This design was run with a modified .lib file in place of the original IHP SG13G2 PDK's. Gate delays, capacitances and power were changed (see the excerpt below), so these are not the results of the original IHP SG13G2. The PDK's .lef, .gds and wire RC files are unchanged.

### config.mk
export PLATFORM = ihp-sg13g2
export DESIGN_NAME = serial_add
export DESIGN_NICKNAME = d
export VERILOG_FILES = /design/src/rtl/serial_add_pkg.sv /design/src/rtl/serial_add_onebit_add.sv /design/src/rtl/serial_add.sv
export VERILOG_INCLUDE_DIRS = /design/src /design/src/rtl
export SDC_FILE = /design/constraint.sdc
export NUM_CORES = 1
export LEC_CHECK = 0
export ABC_AREA = 1
export ABC_CLOCK_PERIOD_IN_PS = 1000
export BUFFER_PORTS_ARGS = -buffer_cell sg13g2_buf_2
export CORE_UTILIZATION = 56
export DETAILED_ROUTE_END_ITERATION = 8
export GPL_ROUTABILITY_DRIVEN = 1
export LIB_FILES = /design/modified/sg13g2_stdcell_typ_1p20V_25C.lib
export PLACE_DENSITY = 0.92
export SYNTH_ARGS = -nofsm -noshare
export SYNTH_HDL_FRONTEND = slang
export SYNTH_HIERARCHICAL = 1
export SYNTH_SLANG_ARGS = --single-unit
export TNS_END_PERCENT = 50
### constraint.sdc
create_clock -name clk -period 1 [get_ports clk]
set_clock_uncertainty 0.1 [all_clocks]
set_input_delay 0.1 -clock clk [delete_from_list [all_inputs] [get_ports clk]]
set_output_delay 0.1 -clock clk [all_outputs]
set_load 0.01 [all_outputs]
### src/rtl/serial_add_defs.vh
// State encodings for the serial adder control FSM.
// Pulled into serial_add_pkg so every user sees one definition.
localparam logic [1:0] ST_IDLE = 2'b00;
localparam logic [1:0] ST_RUN  = 2'b01;
localparam logic [1:0] ST_DONE = 2'b10;

### src/rtl/serial_add_pkg.sv
// Shared types for the bit-serial adder: FSM state enum built on the
// encodings from serial_add_defs.vh.
// No logic; types and constants only.
package serial_add_pkg;

    `include "serial_add_defs.vh"

    typedef enum logic [1:0] {
        S_IDLE = ST_IDLE,
        S_RUN  = ST_RUN,
        S_DONE = ST_DONE
    } state_t;

endpackage

### src/rtl/serial_add_onebit_add.sv
// Full-adder cell: one sum bit and carry from two operand bits and a carry.
// Latency: purely combinational, zero cycles.
// Backpressure: none; output follows inputs.
module onebit_add (
    input  logic carry,
    input  logic a,
    input  logic b,
    output logic s,
    output logic carryout
);

    // Classic full-adder equations
    always_comb begin
        s        = a ^ b ^ carry;
        carryout = (a & b) | (a & carry) | (b & carry);
    end

endmodule

### src/rtl/serial_add.sv
// Bit-serial adder: {carryout,sum} = a + b + carryin, LSB first, one bit per clock.
// Latency: done pulses WIDTH+1 cycles after the accepting edge; busy spans WIDTH+1 cycles.
// Backpressure: start is only sampled in IDLE; requests while busy are dropped.
module serial_add
    import serial_add_pkg::*;
#(
    parameter int WIDTH = 8
) (
    input  logic             clk,
    input  logic             rst_n,
    input  logic             start,
    input  logic [WIDTH-1:0] a,
    input  logic [WIDTH-1:0] b,
    input  logic             carryin,
    output logic             busy,
    output logic             done,
    output logic [WIDTH-1:0] sum,
    output logic             carryout
);

    localparam int CW = $clog2(WIDTH);
    localparam logic [CW-1:0] LAST_BIT = CW'(WIDTH - 1);

    state_t           r_state;
    logic [WIDTH-1:0] r_a;
    logic [WIDTH-1:0] r_b;
    logic             r_carry;
    logic [CW-1:0]    r_cnt;
    logic [WIDTH-1:0] r_sum;
    logic             r_cout;
    logic             r_busy;
    logic             r_done;

    logic             w_s;
    logic             w_c;

    // The single adder cell always works on the current operand LSBs
    onebit_add u_onebit_add (
        .carry    (r_carry),
        .a        (r_a[0]),
        .b        (r_b[0]),
        .s        (w_s),
        .carryout (w_c)
    );

    // Control FSM plus datapath shift registers; busy/done are registered
    // so they line up exactly with the state they describe.
    always_ff @(posedge clk or negedge rst_n) begin
        if (!rst_n) begin
            r_state <= S_IDLE;
            r_a     <= '0;
            r_b     <= '0;
            r_carry <= 1'b0;
            r_cnt   <= '0;
            r_sum   <= '0;
            r_cout  <= 1'b0;
            r_busy  <= 1'b0;
            r_done  <= 1'b0;
        end else begin
            case (r_state)
                S_IDLE: begin
                    r_done <= 1'b0;
                    if (start) begin
                        r_a     <= a;
                        r_b     <= b;
                        r_carry <= carryin;
                        r_cnt   <= '0;
                        r_busy  <= 1'b1;
                        r_state <= S_RUN;
                    end
                end
                S_RUN: begin
                    // New bit enters at the MSB so the first (LSB) bit ends at bit 0
                    r_sum   <= {w_s, r_sum[WIDTH-1:1]};
                    r_a     <= r_a >> 1;
                    r_b     <= r_b >> 1;
                    r_carry <= w_c;
                    r_cnt   <= r_cnt + CW'(1);
                    if (r_cnt == LAST_BIT) begin
                        r_cout  <= w_c;
                        r_done  <= 1'b1;
                        r_state <= S_DONE;
                    end
                end
                S_DONE: begin
                    r_busy  <= 1'b0;
                    r_done  <= 1'b0;
                    r_state <= S_IDLE;
                end
                default: begin
                    r_busy  <= 1'b0;
                    r_done  <= 1'b0;
                    r_state <= S_IDLE;
                end
            endcase
        end
    end

    assign busy     = r_busy;
    assign done     = r_done;
    assign sum      = r_sum;
    assign carryout = r_cout;

endmodule

### ihp-sg13g2_excerpts/config.mk
# From ihp-sg13g2/config.mk (excerpt)
# The design's config.mk overrides what is set with ?=.
export DONT_USE_CELLS += \
sg13g2_lgcp_1 \
sg13g2_sighold \
sg13g2_slgcp_1 \
sg13g2_dfrbp_2
export IO_PLACER_V ?= Metal2
export IO_PLACER_H ?= Metal3
export CORE_MARGIN ?= 17.5
export PLACE_DENSITY ?= 0.65
export MIN_ROUTING_LAYER    ?= Metal2
export MAX_ROUTING_LAYER    ?= Metal5
### ihp-sg13g2_excerpts/tech.lef
# From ihp-sg13g2/lef/sg13g2_tech.lef (excerpt)
LAYER Metal2
  TYPE ROUTING ;
  DIRECTION VERTICAL ;
  PITCH 0.48 ;
  WIDTH 0.20 ;
END Metal2
LAYER Metal3
  TYPE ROUTING ;
  DIRECTION HORIZONTAL ;
  PITCH 0.42 ;
  WIDTH 0.20 ;
END Metal3
LAYER Metal4
  TYPE ROUTING ;
  DIRECTION VERTICAL ;
  PITCH 0.48 ;
  WIDTH 0.20 ;
END Metal4
LAYER Metal5
  TYPE ROUTING ;
  DIRECTION HORIZONTAL ;
  PITCH 0.42 ;
  WIDTH 0.20 ;
END Metal5
# From ihp-sg13g2/lef/sg13g2_stdcell.lef (excerpt)
SITE CoreSite
  CLASS CORE ;
  SIZE 0.48 BY 3.78 ;
END CoreSite
### ihp-sg13g2_excerpts/setRC.tcl
# From ihp-sg13g2/setRC.tcl (excerpt)
# kohm/um and pF/um, for estimates until the routed wires are extracted.
set_layer_rc -layer Metal2 -resistance 2.53519E-03 -capacitance 1.69121E-04
set_layer_rc -layer Metal3 -resistance 1.54329E-03 -capacitance 1.82832E-04
set_layer_rc -layer Metal4 -resistance 6.31424E-04 -capacitance 1.66454E-04
set_layer_rc -layer Metal5 -resistance 6.84051E-04 -capacitance 8.57431E-05
set_wire_rc -signal -resistance 2.07259E-03 -capacitance 1.73072E-04
set_wire_rc -clock -resistance 2.48603E-03 -capacitance 1.44812E-04
### ihp-sg13g2_excerpts/modified/cells.lib
/* modified .lib (not the original values) */
/* An excerpt, not the whole library; the values are the modified ones that the flow read. It holds,
   for a selection of cell families, the type with the most instances after synthesis. It also
   covers part of the worst setup path after synthesis. Delay tables are given for some arcs of that
   path, cut to the rows and columns near its slews and loads. Of an arc's conditions, only those
   that set its delay on the path are kept. Further tables are examples, with their first few index
   points only. Everything else is left out. */
/* /design/modified/sg13g2_stdcell_typ_1p20V_25C.lib (modified) */
library (sg13g2_stdcell_typ_1p20V_25C) {
  delay_model : table_lookup;
  capacitive_load_unit (1,pf);
  leakage_power_unit : "1pW";
  time_unit : "1ns";
  voltage_unit : "1V";
  nom_voltage : 1.2;
  power_lut_template (POWER_7x7ds1) {
    variable_1 : input_transition_time;
    variable_2 : total_output_net_capacitance;
  }
  lu_table_template (TIMING_DELAY_7x7ds1) {
    variable_1 : input_net_transition;
    variable_2 : total_output_net_capacitance;
  }
  power_lut_template (passive_POWER_7x1ds1) {
    variable_1 : input_transition_time;
  }
  cell (sg13g2_a21oi_1) {
    area : 9.072;
    cell_leakage_power : 88.1473;
    pin (Y) {
      direction : "output";
      function : "!((A1*A2)+B1)";
    }
    pin (A1) {
      direction : "input";
      capacitance : 0.00319476;
    }
    pin (A2) {
      direction : "input";
      capacitance : 0.00323246;
    }
    pin (B1) {
      direction : "input";
      capacitance : 0.00305099;
    }
  }
  cell (sg13g2_a21oi_2) {
    area : 14.5152;
    pin (Y) {
      direction : "output";
      function : "!((A1*A2)+B1)";
      timing () {
        related_pin : "B1";
        timing_sense : negative_unate;
        timing_type : combinational;
        when : "(A1 * !A2)";
        cell_rise (TIMING_DELAY_7x7ds1) {
          index_1 ("0.0186, 0.0966");
          index_2 ("0.001, 0.0468");
          values ( \
            "0.0313554, 0.138214", \
            "0.0515224, 0.165699" \
          );
        }
      }
    }
    pin (A1) {
      direction : "input";
      capacitance : 0.00616182;
    }
    pin (A2) {
      direction : "input";
      capacitance : 0.0064451;
    }
    pin (B1) {
      direction : "input";
      capacitance : 0.00597852;
    }
  }
  cell (sg13g2_buf_8) {
    area : 23.5872;
    cell_leakage_power : 339.418;
    pin (X) {
      direction : "output";
      function : "A";
      timing () {
        related_pin : "A";
        timing_sense : positive_unate;
        timing_type : combinational;
        cell_rise (TIMING_DELAY_7x7ds1) {
          index_1 ("0.0966, 0.174");
          index_2 ("0.001, 0.1872");
          values ( \
            "0.0711957, 0.127448", \
            "0.0898898, 0.147635" \
          );
        }
      }
    }
    pin (A) {
      direction : "input";
      capacitance : 0.00856578;
    }
  }
  cell (sg13g2_dfrbpq_1) {
    area : 48.9888;
    cell_leakage_power : 204.206;
    pin (Q) {
      direction : "output";
      function : "IQ";
      timing () {
        related_pin : "CLK";
        timing_sense : non_unate;
        timing_type : rising_edge;
        cell_rise (TIMING_DELAY_7x7ds1) {
          index_1 ("0.0186, 0.0966, 0.174");
          index_2 ("0.001, 0.0234");
          values ( \
            "0.15006, 0.212694", \
            "0.186128, 0.249314", \
            "0.21077, 0.27384" \
          );
        }
      }
    }
    pin (CLK) {
      direction : "input";
      capacitance : 0.00304665;
      internal_power () {
        rise_power (passive_POWER_7x1ds1) {
          index_1 ("0.0186, 0.0966, 0.174");
          values ( \
            "0.0138085, 0.0133256, 0.0133586" \
          );
        }
      }
    }
    pin (D) {
      direction : "input";
      capacitance : 0.00156158;
    }
    pin (RESET_B) {
      direction : "input";
      capacitance : 0.00559533;
    }
    ff (IQ,IQN) {
      clear : "RESET_B'";
      clocked_on : "CLK";
      next_state : "D";
    }
  }
  cell (sg13g2_inv_1) {
    area : 5.4432;
    cell_leakage_power : 26.4613;
    pin (Y) {
      direction : "output";
      function : "!(A)";
      internal_power () {
        related_pin : "A";
        rise_power (POWER_7x7ds1) {
          index_1 ("0.0186, 0.0966, 0.174");
          index_2 ("0.001, 0.0234");
          values ( \
            "0.00250531, 0.00322167", \
            "0.00250457, 0.0028229", \
            "0.00280731, 0.002731" \
          );
        }
      }
    }
    pin (A) {
      direction : "input";
      capacitance : 0.00367034;
    }
  }
  cell (sg13g2_inv_8) {
    area : 18.144;
    pin (Y) {
      direction : "output";
      function : "!(A)";
      timing () {
        related_pin : "A";
        timing_sense : negative_unate;
        timing_type : combinational;
        cell_fall (TIMING_DELAY_7x7ds1) {
          index_1 ("0.0186, 0.0966");
          index_2 ("0.001, 0.1872, 0.312");
          values ( \
            "0.0165746, 0.075207, 0.111432", \
            "0.0323282, 0.122601, 0.162156" \
          );
        }
      }
    }
    pin (A) {
      direction : "input";
      capacitance : 0.0287369;
    }
  }
  cell (sg13g2_nand2_1) {
    area : 7.2576;
    cell_leakage_power : 39.8103;
    pin (Y) {
      direction : "output";
      function : "!(A*B)";
      timing () {
        related_pin : "A";
        timing_sense : negative_unate;
        timing_type : combinational;
        cell_rise (TIMING_DELAY_7x7ds1) {
          index_1 ("0.0186, 0.0966, 0.174");
          index_2 ("0.001, 0.0234, 0.039");
          values ( \
            "0.0188559, 0.072094, 0.10798", \
            "0.0362756, 0.107496, 0.144662", \
            "0.0449688, 0.135546, 0.17715" \
          );
        }
      }
    }
    pin (A) {
      direction : "input";
      capacitance : 0.0040403;
    }
    pin (B) {
      direction : "input";
      capacitance : 0.00416937;
    }
  }
  cell (sg13g2_nor2_1) {
    area : 7.2576;
    cell_leakage_power : 31.5109;
    pin (Y) {
      direction : "output";
      function : "!(A+B)";
      timing () {
        related_pin : "B";
        timing_sense : negative_unate;
        timing_type : combinational;
        cell_fall (TIMING_DELAY_7x7ds1) {
          index_1 ("0.0186, 0.0966");
          index_2 ("0.001, 0.0234, 0.039");
          values ( \
            "0.0153571, 0.0516184, 0.0757477", \
            "0.0302375, 0.0838467, 0.110034" \
          );
        }
      }
      internal_power () {
        related_pin : "B";
        rise_power (POWER_7x7ds1) {
          index_1 ("0.0186, 0.0966, 0.174");
          index_2 ("0.001, 0.0234, 0.039");
          values ( \
            "0.00319907, 0.00379743, 0.00380102", \
            "0.00307961, 0.00343467, 0.00348554", \
            "0.00330029, 0.003403, 0.00343026" \
          );
        }
      }
    }
    pin (A) {
      direction : "input";
      capacitance : 0.00413532;
    }
    pin (B) {
      direction : "input";
      capacitance : 0.00396992;
    }
  }
  cell (sg13g2_o21ai_1) {
    area : 9.072;
    cell_leakage_power : 58.2544;
    pin (Y) {
      direction : "output";
      function : "!((A1+A2)*B1)";
      timing () {
        related_pin : "A1";
        timing_sense : negative_unate;
        timing_type : combinational;
        cell_rise (TIMING_DELAY_7x7ds1) {
          index_1 ("0.0186, 0.0966, 0.174");
          index_2 ("0.001, 0.0234");
          values ( \
            "0.0534732, 0.178902", \
            "0.0762786, 0.204826", \
            "0.0911072, 0.227012" \
          );
        }
      }
    }
    pin (A1) {
      direction : "input";
      capacitance : 0.00360756;
    }
    pin (A2) {
      direction : "input";
      capacitance : 0.00357444;
    }
    pin (B1) {
      direction : "input";
      capacitance : 0.0034343;
    }
  }
}
Results with the modified .lib:
# [Word-level counts from Yosys, hierarchy flattened]
# Index checks and enable logic that the tools add are counted.
[op_classes] n_mux=15 n_eq_ne=4 n_reduce_logical=6 bitwise=8 addsub=1
[op_table] cell="$pmux W8 S2" n=2
[op_table] cell="$mux W8" n=2
[op_table] cell="$reduce_and A2 Y1" n=4
[op_table] cell="$pmux W3 S2" n=1
[op_table] cell="$mux W1" n=4
[op_table] cell="$mux W2" n=2
[op_table] cell="$ne A2 B2 Y1 const B" n=2
[op_table] cell="$pmux W1 S2" n=2
[op_table] cell="$pmux W2 S2" n=1
[op_table] cell="$add A3 B1 Y3 const B" n=1
[op_table] cell="$and A1 B1 Y1" n=3
[op_table] cell="$eq A3 B3 Y1 const B" n=1
[op_table] cell="$mux W3" n=1
[op_table] cell="$eq A2 B1 Y1 const B" n=1
[op_table] cell="$logic_not A2 Y1" n=1
[op_table] cell="$or A1 B1 Y1" n=2
[op_table] cell="$reduce_bool A2 Y1" n=1
[op_table] cell="$xor A1 B1 Y1" n=2
[op_table] cell="$not A1 Y1" n=1
[word_totals] word_cells=43 input_bits=20 reg_bits=33

# [Depth between registers and ports, before layout]
[depth] word_depth=4 depth_mapped=7 depth_no_buf=6

# [By module]
# Netlist, hierarchy kept.
[modules_own_cells] module="serial_add" instances=1 area_per_inst_um2=3167.9 seq_area_each_um2=1616.6 cells_per_inst=205
[modules_own_cells] module="onebit_add" instances=1 area_per_inst_um2=74.4 seq_area_each_um2=0.0 cells_per_inst=8

# [Least setup slack after synthesis]
# No wires, ideal clock.
[synth_path] path_kind="reg2reg" startpoint="register r_state[0]" endpoint="register r_a[0]" stages_incl_launch_ff=7 n_path_buf=2 period_less_slack_ns=0.766 path_slack_ns=0.234 required_time_ns=0.787 t_arrival_ns=0.553 setup_time_ns=0.113 cell_sequence="dfrbpq_1 buf_16 inv_8 a21oi_2 buf_8 nor2_1 a21oi_2"
[synth_between] elab_chain_cells=3 word_cells_on_any_way=6
[synth_lines] element="start: declaration" line_no="serial_add.sv:24" rtl="state_t r_state;"
[synth_lines] element="start signal: assignment" line_no="serial_add.sv:50" rtl="r_state <= S_IDLE;"
[synth_lines] element="start signal: assignment" line_no="serial_add.sv:69" rtl="r_state <= S_RUN;"
[synth_lines] element="start signal: assignment" line_no="serial_add.sv:82" rtl="r_state <= S_DONE;"
[synth_lines] element="$eq A2 B1 Y1 or $logic_not A2 Y1 (tied branches)" line_no="serial_add.sv:60" rtl="case (r_state)"
[synth_lines] element="$reduce_bool A2 Y1 (no source line) or $ne A2 B2 Y1 (tied branches)"
[synth_lines] element="$reduce_and A2 Y1 (no source line)"
[synth_lines] element="end signal: assignment" line_no="serial_add.sv:75" rtl="r_a <= r_a >> 1;"
[synth_lines] element="end: declaration" line_no="serial_add.sv:25" rtl="logic [WIDTH-1:0] r_a;"
# Parallel ways exist; a longest one is shown, timed or not.
# A chain may end at the register's enable or synchronous reset.

# [Worst setup path after layout]
[layout_path] startpoint="register r_state[0]" endpoint="register r_b[6]"
[layout_between] elab_chain_cells=3 word_cells_on_any_way=6
[layout_lines] element="$eq A2 B1 Y1 or $logic_not A2 Y1 (tied branches)" line_no="serial_add.sv:60"
[layout_lines] element="$reduce_bool A2 Y1 (no source line) or $ne A2 B2 Y1 (tied branches)"
[layout_lines] element="$reduce_and A2 Y1 (no source line)"
[layout_lines] element="end signal: assignment" line_no="serial_add.sv:76" rtl="r_b <= r_b >> 1;"
[layout_lines] element="end: declaration" line_no="serial_add.sv:26" rtl="logic [WIDTH-1:0] r_b;"
# Parallel ways exist; a longest one is shown, timed or not.

# [The excerpt's cells in the synthesized netlist]
[synth_cells_by_type] lib_cell="inv_1" n=41 area_um2=223.2
[synth_cells_by_type] lib_cell="nor2_1" n=37 area_um2=268.5
[synth_cells_by_type] lib_cell="dfrbpq_1" n=33 area_um2=1616.6
[synth_cells_by_type] lib_cell="a21oi_1" n=24 area_um2=217.7
[synth_cells_by_type] lib_cell="a21oi_2" n=15 area_um2=217.7
[synth_cells_by_type] lib_cell="nand2_1" n=15 area_um2=108.9
[synth_cells_by_type] lib_cell="o21ai_1" n=8 area_um2=72.6
[synth_cells_by_type] lib_cell="buf_8" n=6 area_um2=141.5
[synth_cells_by_type] lib_cell="inv_8" n=1 area_um2=18.1
[synth_cells_by_type] lib_cell="other types (11)" n=33 area_um2=357.4
[synth_cells_by_type] lib_cell="total" n=213 area_um2=3242.3

# [Worst setup path after synthesis, arc by arc]
# No wires, ideal clock.
[synth_launch] path_kind="reg2reg" launch_clock_arrival_ns=0.0000
[synth_path_arcs] lib_cell="dfrbpq_1" pins="CLK -> Q" edge_in_out="rise -> rise" input_slew_ns=0.0000 fanout=1 load_cap_pF=0.0173 cell_delay_ns=0.1870
[synth_path_arcs] lib_cell="buf_16" pins="A -> X" edge_in_out="rise -> rise" input_slew_ns=0.0767 fanout=10 load_cap_pF=0.0594 cell_delay_ns=0.0727
[synth_path_arcs] lib_cell="inv_8" pins="A -> Y" edge_in_out="rise -> fall" input_slew_ns=0.0236 fanout=8 load_cap_pF=0.0368 cell_delay_ns=0.0293
[synth_path_arcs] lib_cell="a21oi_2" pins="A1 -> Y" edge_in_out="fall -> rise" input_slew_ns=0.0220 fanout=5 load_cap_pF=0.0343 cell_delay_ns=0.1113
[synth_path_arcs] lib_cell="buf_8" pins="A -> X" edge_in_out="rise -> rise" input_slew_ns=0.1295 fanout=10 load_cap_pF=0.0407 cell_delay_ns=0.0913
[synth_path_arcs] lib_cell="nor2_1" pins="B -> Y" edge_in_out="rise -> fall" input_slew_ns=0.0291 fanout=1 load_cap_pF=0.0058 cell_delay_ns=0.0257
[synth_path_arcs] lib_cell="a21oi_2" pins="B1 -> Y" edge_in_out="fall -> rise" input_slew_ns=0.0298 fanout=1 load_cap_pF=0.0016 cell_delay_ns=0.0355
[synth_path_end] t_arrival_ns=0.5528 required_time_ns=0.7868 path_slack_ns=0.2340

Results with the modified .lib:
==> impl_metrics.ini <==
[routing]
drt-initial-drc-count = 104
viasPerCell = 5.432
ant_nets = 0
firstDrtPassIters = 4
wl_metal2_um = 3036
drc = 0
wl_metal4_um = 67
dr_wl_metal3_um = 2103
route.vias.total = 1483
wl_um = 5207
wire_per_inst_um = 19.07

[timing]
rsz0062_at_grt = no
fin_setup_tns_ps = 0
max-slew-margin-rel_pct = 91.90
setup_violations = 0
drv_fanout = 0
min_period_over_period_pct = 92.61
fin_crit_ps = 926.1
slew_violations = 0
worstMarginPinSlew_ps = 203.0
fin_ws_ps = 73.94
finalHoldViolCount = 0
timing.fmax_ghz = 1.080

[status]
status = complete, no violations

[synth]
synth_compound_area_share_pct = 16.45
synth-simple-area-share_pct = 18.63
yosysSeqAreaShare_pct = 49.86
synthesis.nets = 233
syn_inst = 213
syn_avg_cell_area_um2 = 15.22
synth_comb_area_leader = simple AND/OR/NAND/NOR gates
ys_types = 20
synthMuxAreaShare_pct = 0
yosys_warnings = 4
netlist_area_um2 = 3242
synth_xor_area_share_pct = 0
ys_seq_elements = 33

[die]
initial_core_util_pct = 59.91
num_rows = 19
core_um2 = 5412
die-area_um2 = 12340
n_tap_cell = 0
die_x_um = 111.1
die_h_um = 111.1
io_pins = 31

[layout]
num_antenna_cells = 0
final_nets = 288
final_cell_mix = inv_1, nor2_1, dfrbpq_1
drive_gt1_share_pct = 23.44
fin_cells = 273
final_common_cell = inv_1
syn_to_final_growth_pct = 12.81
fillers = 255

[grt]
track_usage_pct = 6.371
grt_overflow = 0
grt_antenna_before_repair = 0
grt_pass1_wl_um = 8654
grt_pass1_vias = 1464
grt_start_max_net_pins = 9

[setup_path]
reg2regPathDepth = 5
rr_endpoint = r_b[6]
crit_buf_inv = 2
max_stage_delay_ps = 290
cp_max_fo = 8
critical_path_class = flip-flop to flip-flop
crit_required_ps = 950
cp_common_cell = a21oi_2
setup.worst_path.end_class = flip-flop
cp-start-kind = flip-flop
cp_data_arrival_time_ps = 880
path_cells = inv_8 > a21oi_2 > buf_1 > nor2_1 > a21oi_2
crit_path_top_delay_cell = dfrbpq_1
r2r_start = r_state[0]
crit_family = flip-flops
r2r_setup_slack_ps = 70

[hold_path]
hold_path.class = input pin to async pin

[placement]
gp_congestion = 0.4806
dp_cells = 255
io_buffer_count = 30
dp.final_hpwl_um = 4017
place_ws_ps = 92.93

[clock_tree]
cts_inserted_buffers = 9
path_clk_slew_ps = 30
cts_tree = done
cts_sinks = 33
post_cts.repair.setup_buffers = 0
cts_buffer_depth = 2
root_buffer = buf_4
h-tree-depth = 3
clk_latency_ps = 160

[power]
vdd_drop_max_uv = 20310
powerDensity_nw_per_um2 = 1762
p_leak_nw = 92.41

[flow_run]
maxCapViolations = 0
## state kept, by name, indices dropped and copies added (netlist names)
name / count
r_cnt: 3
sum: 8
r_b: 8
busy: 1
r_state: 2
r_a: 8
carryout: 1
r_carry: 1
done: 1
## what timing repair did
item,CTS,global route
hold buffers,2,0
gates resized for setup,0,0
endpoints found under the hold margin,2,0
## through the flow
step                hold WS, ps  power (mW)  area (um^2)  utilization [%]
finish                    25.24       6.445         3658            67.58
global route              16.23       6.775         3658            67.58
CTS                       22.19       6.460         3658            67.58
detailed placement        146.4       5.746         3456            63.86
global placement          145.6       5.664         3456            63.86
floorplan                 85.60       5.440         3242                -
## cells in the mapped netlist
library cell	n	area, um^2
nor2_1	37	268.5
inv_2	1	7.258
buf_4	1	14.52
nand2_1	15	108.9
nor3_1	16	145.2
inv_1	41	223.2
nor2b_1	1	9.072
inv_8	1	18.14
a21o_1	2	25.40
buf_8	6	141.5
buf_2	3	27.22
buf_16	1	45.36
nand3_1	1	9.072
o21ai_1	8	72.58
dfrbpq_1	33	1617
nor2_2	5	54.43
nand2b_1	1	9.072
inv_4	1	10.89
a21oi_2	15	217.7
a21oi_1	24	217.7
## power by group
group          internal [mW]  switching (mW)
combinational          0.974            1.12
sequential              3.34           0.303
clock                  0.349           0.353
## final cells by class
| type | count | area (um^2) | share of cell area [%] |
|---|---|---|---|
| clock buffer | 9 | 130.6 | 3.571 |
| timing repair buffer | 55 | 475.4 | 13.00 |
| multi-input combinational | 125 | 1138 | 31.10 |
| clock inverter | 7 | 38.10 | 1.042 |
| sequential | 33 | 1617 | 44.20 |
| inverter | 44 | 259.5 | 7.093 |
## worst max-delay path by stage
stage,startpoint,endpoint,cells after the start
6_report,r_state[0],r_b[6],5
5_1_grt,r_state[0],r_b[6],5
4_1_cts,r_state[0],r_a[1],5
3_5_place_dp,r_state[0],r_a[1],5
3_3_place_gp,r_state[0],r_a[7],4
2_1_floorplan,r_state[0],r_a[0],6
## logic make-up after synthesis
kind of cell    after synthesis
compound gates               49
simple gates                 76
flops                        33
buf+inv                      55
## metal layers
layer   track usage (%)  up-vias  part of all wire, %
Metal5                0        -                    0
Metal4                0        0                  1.3
Metal3            8.884       22                   40
Metal2            17.77      655                   58
Metal1                -      806                    -
Power figures use the tool's default switching activity.
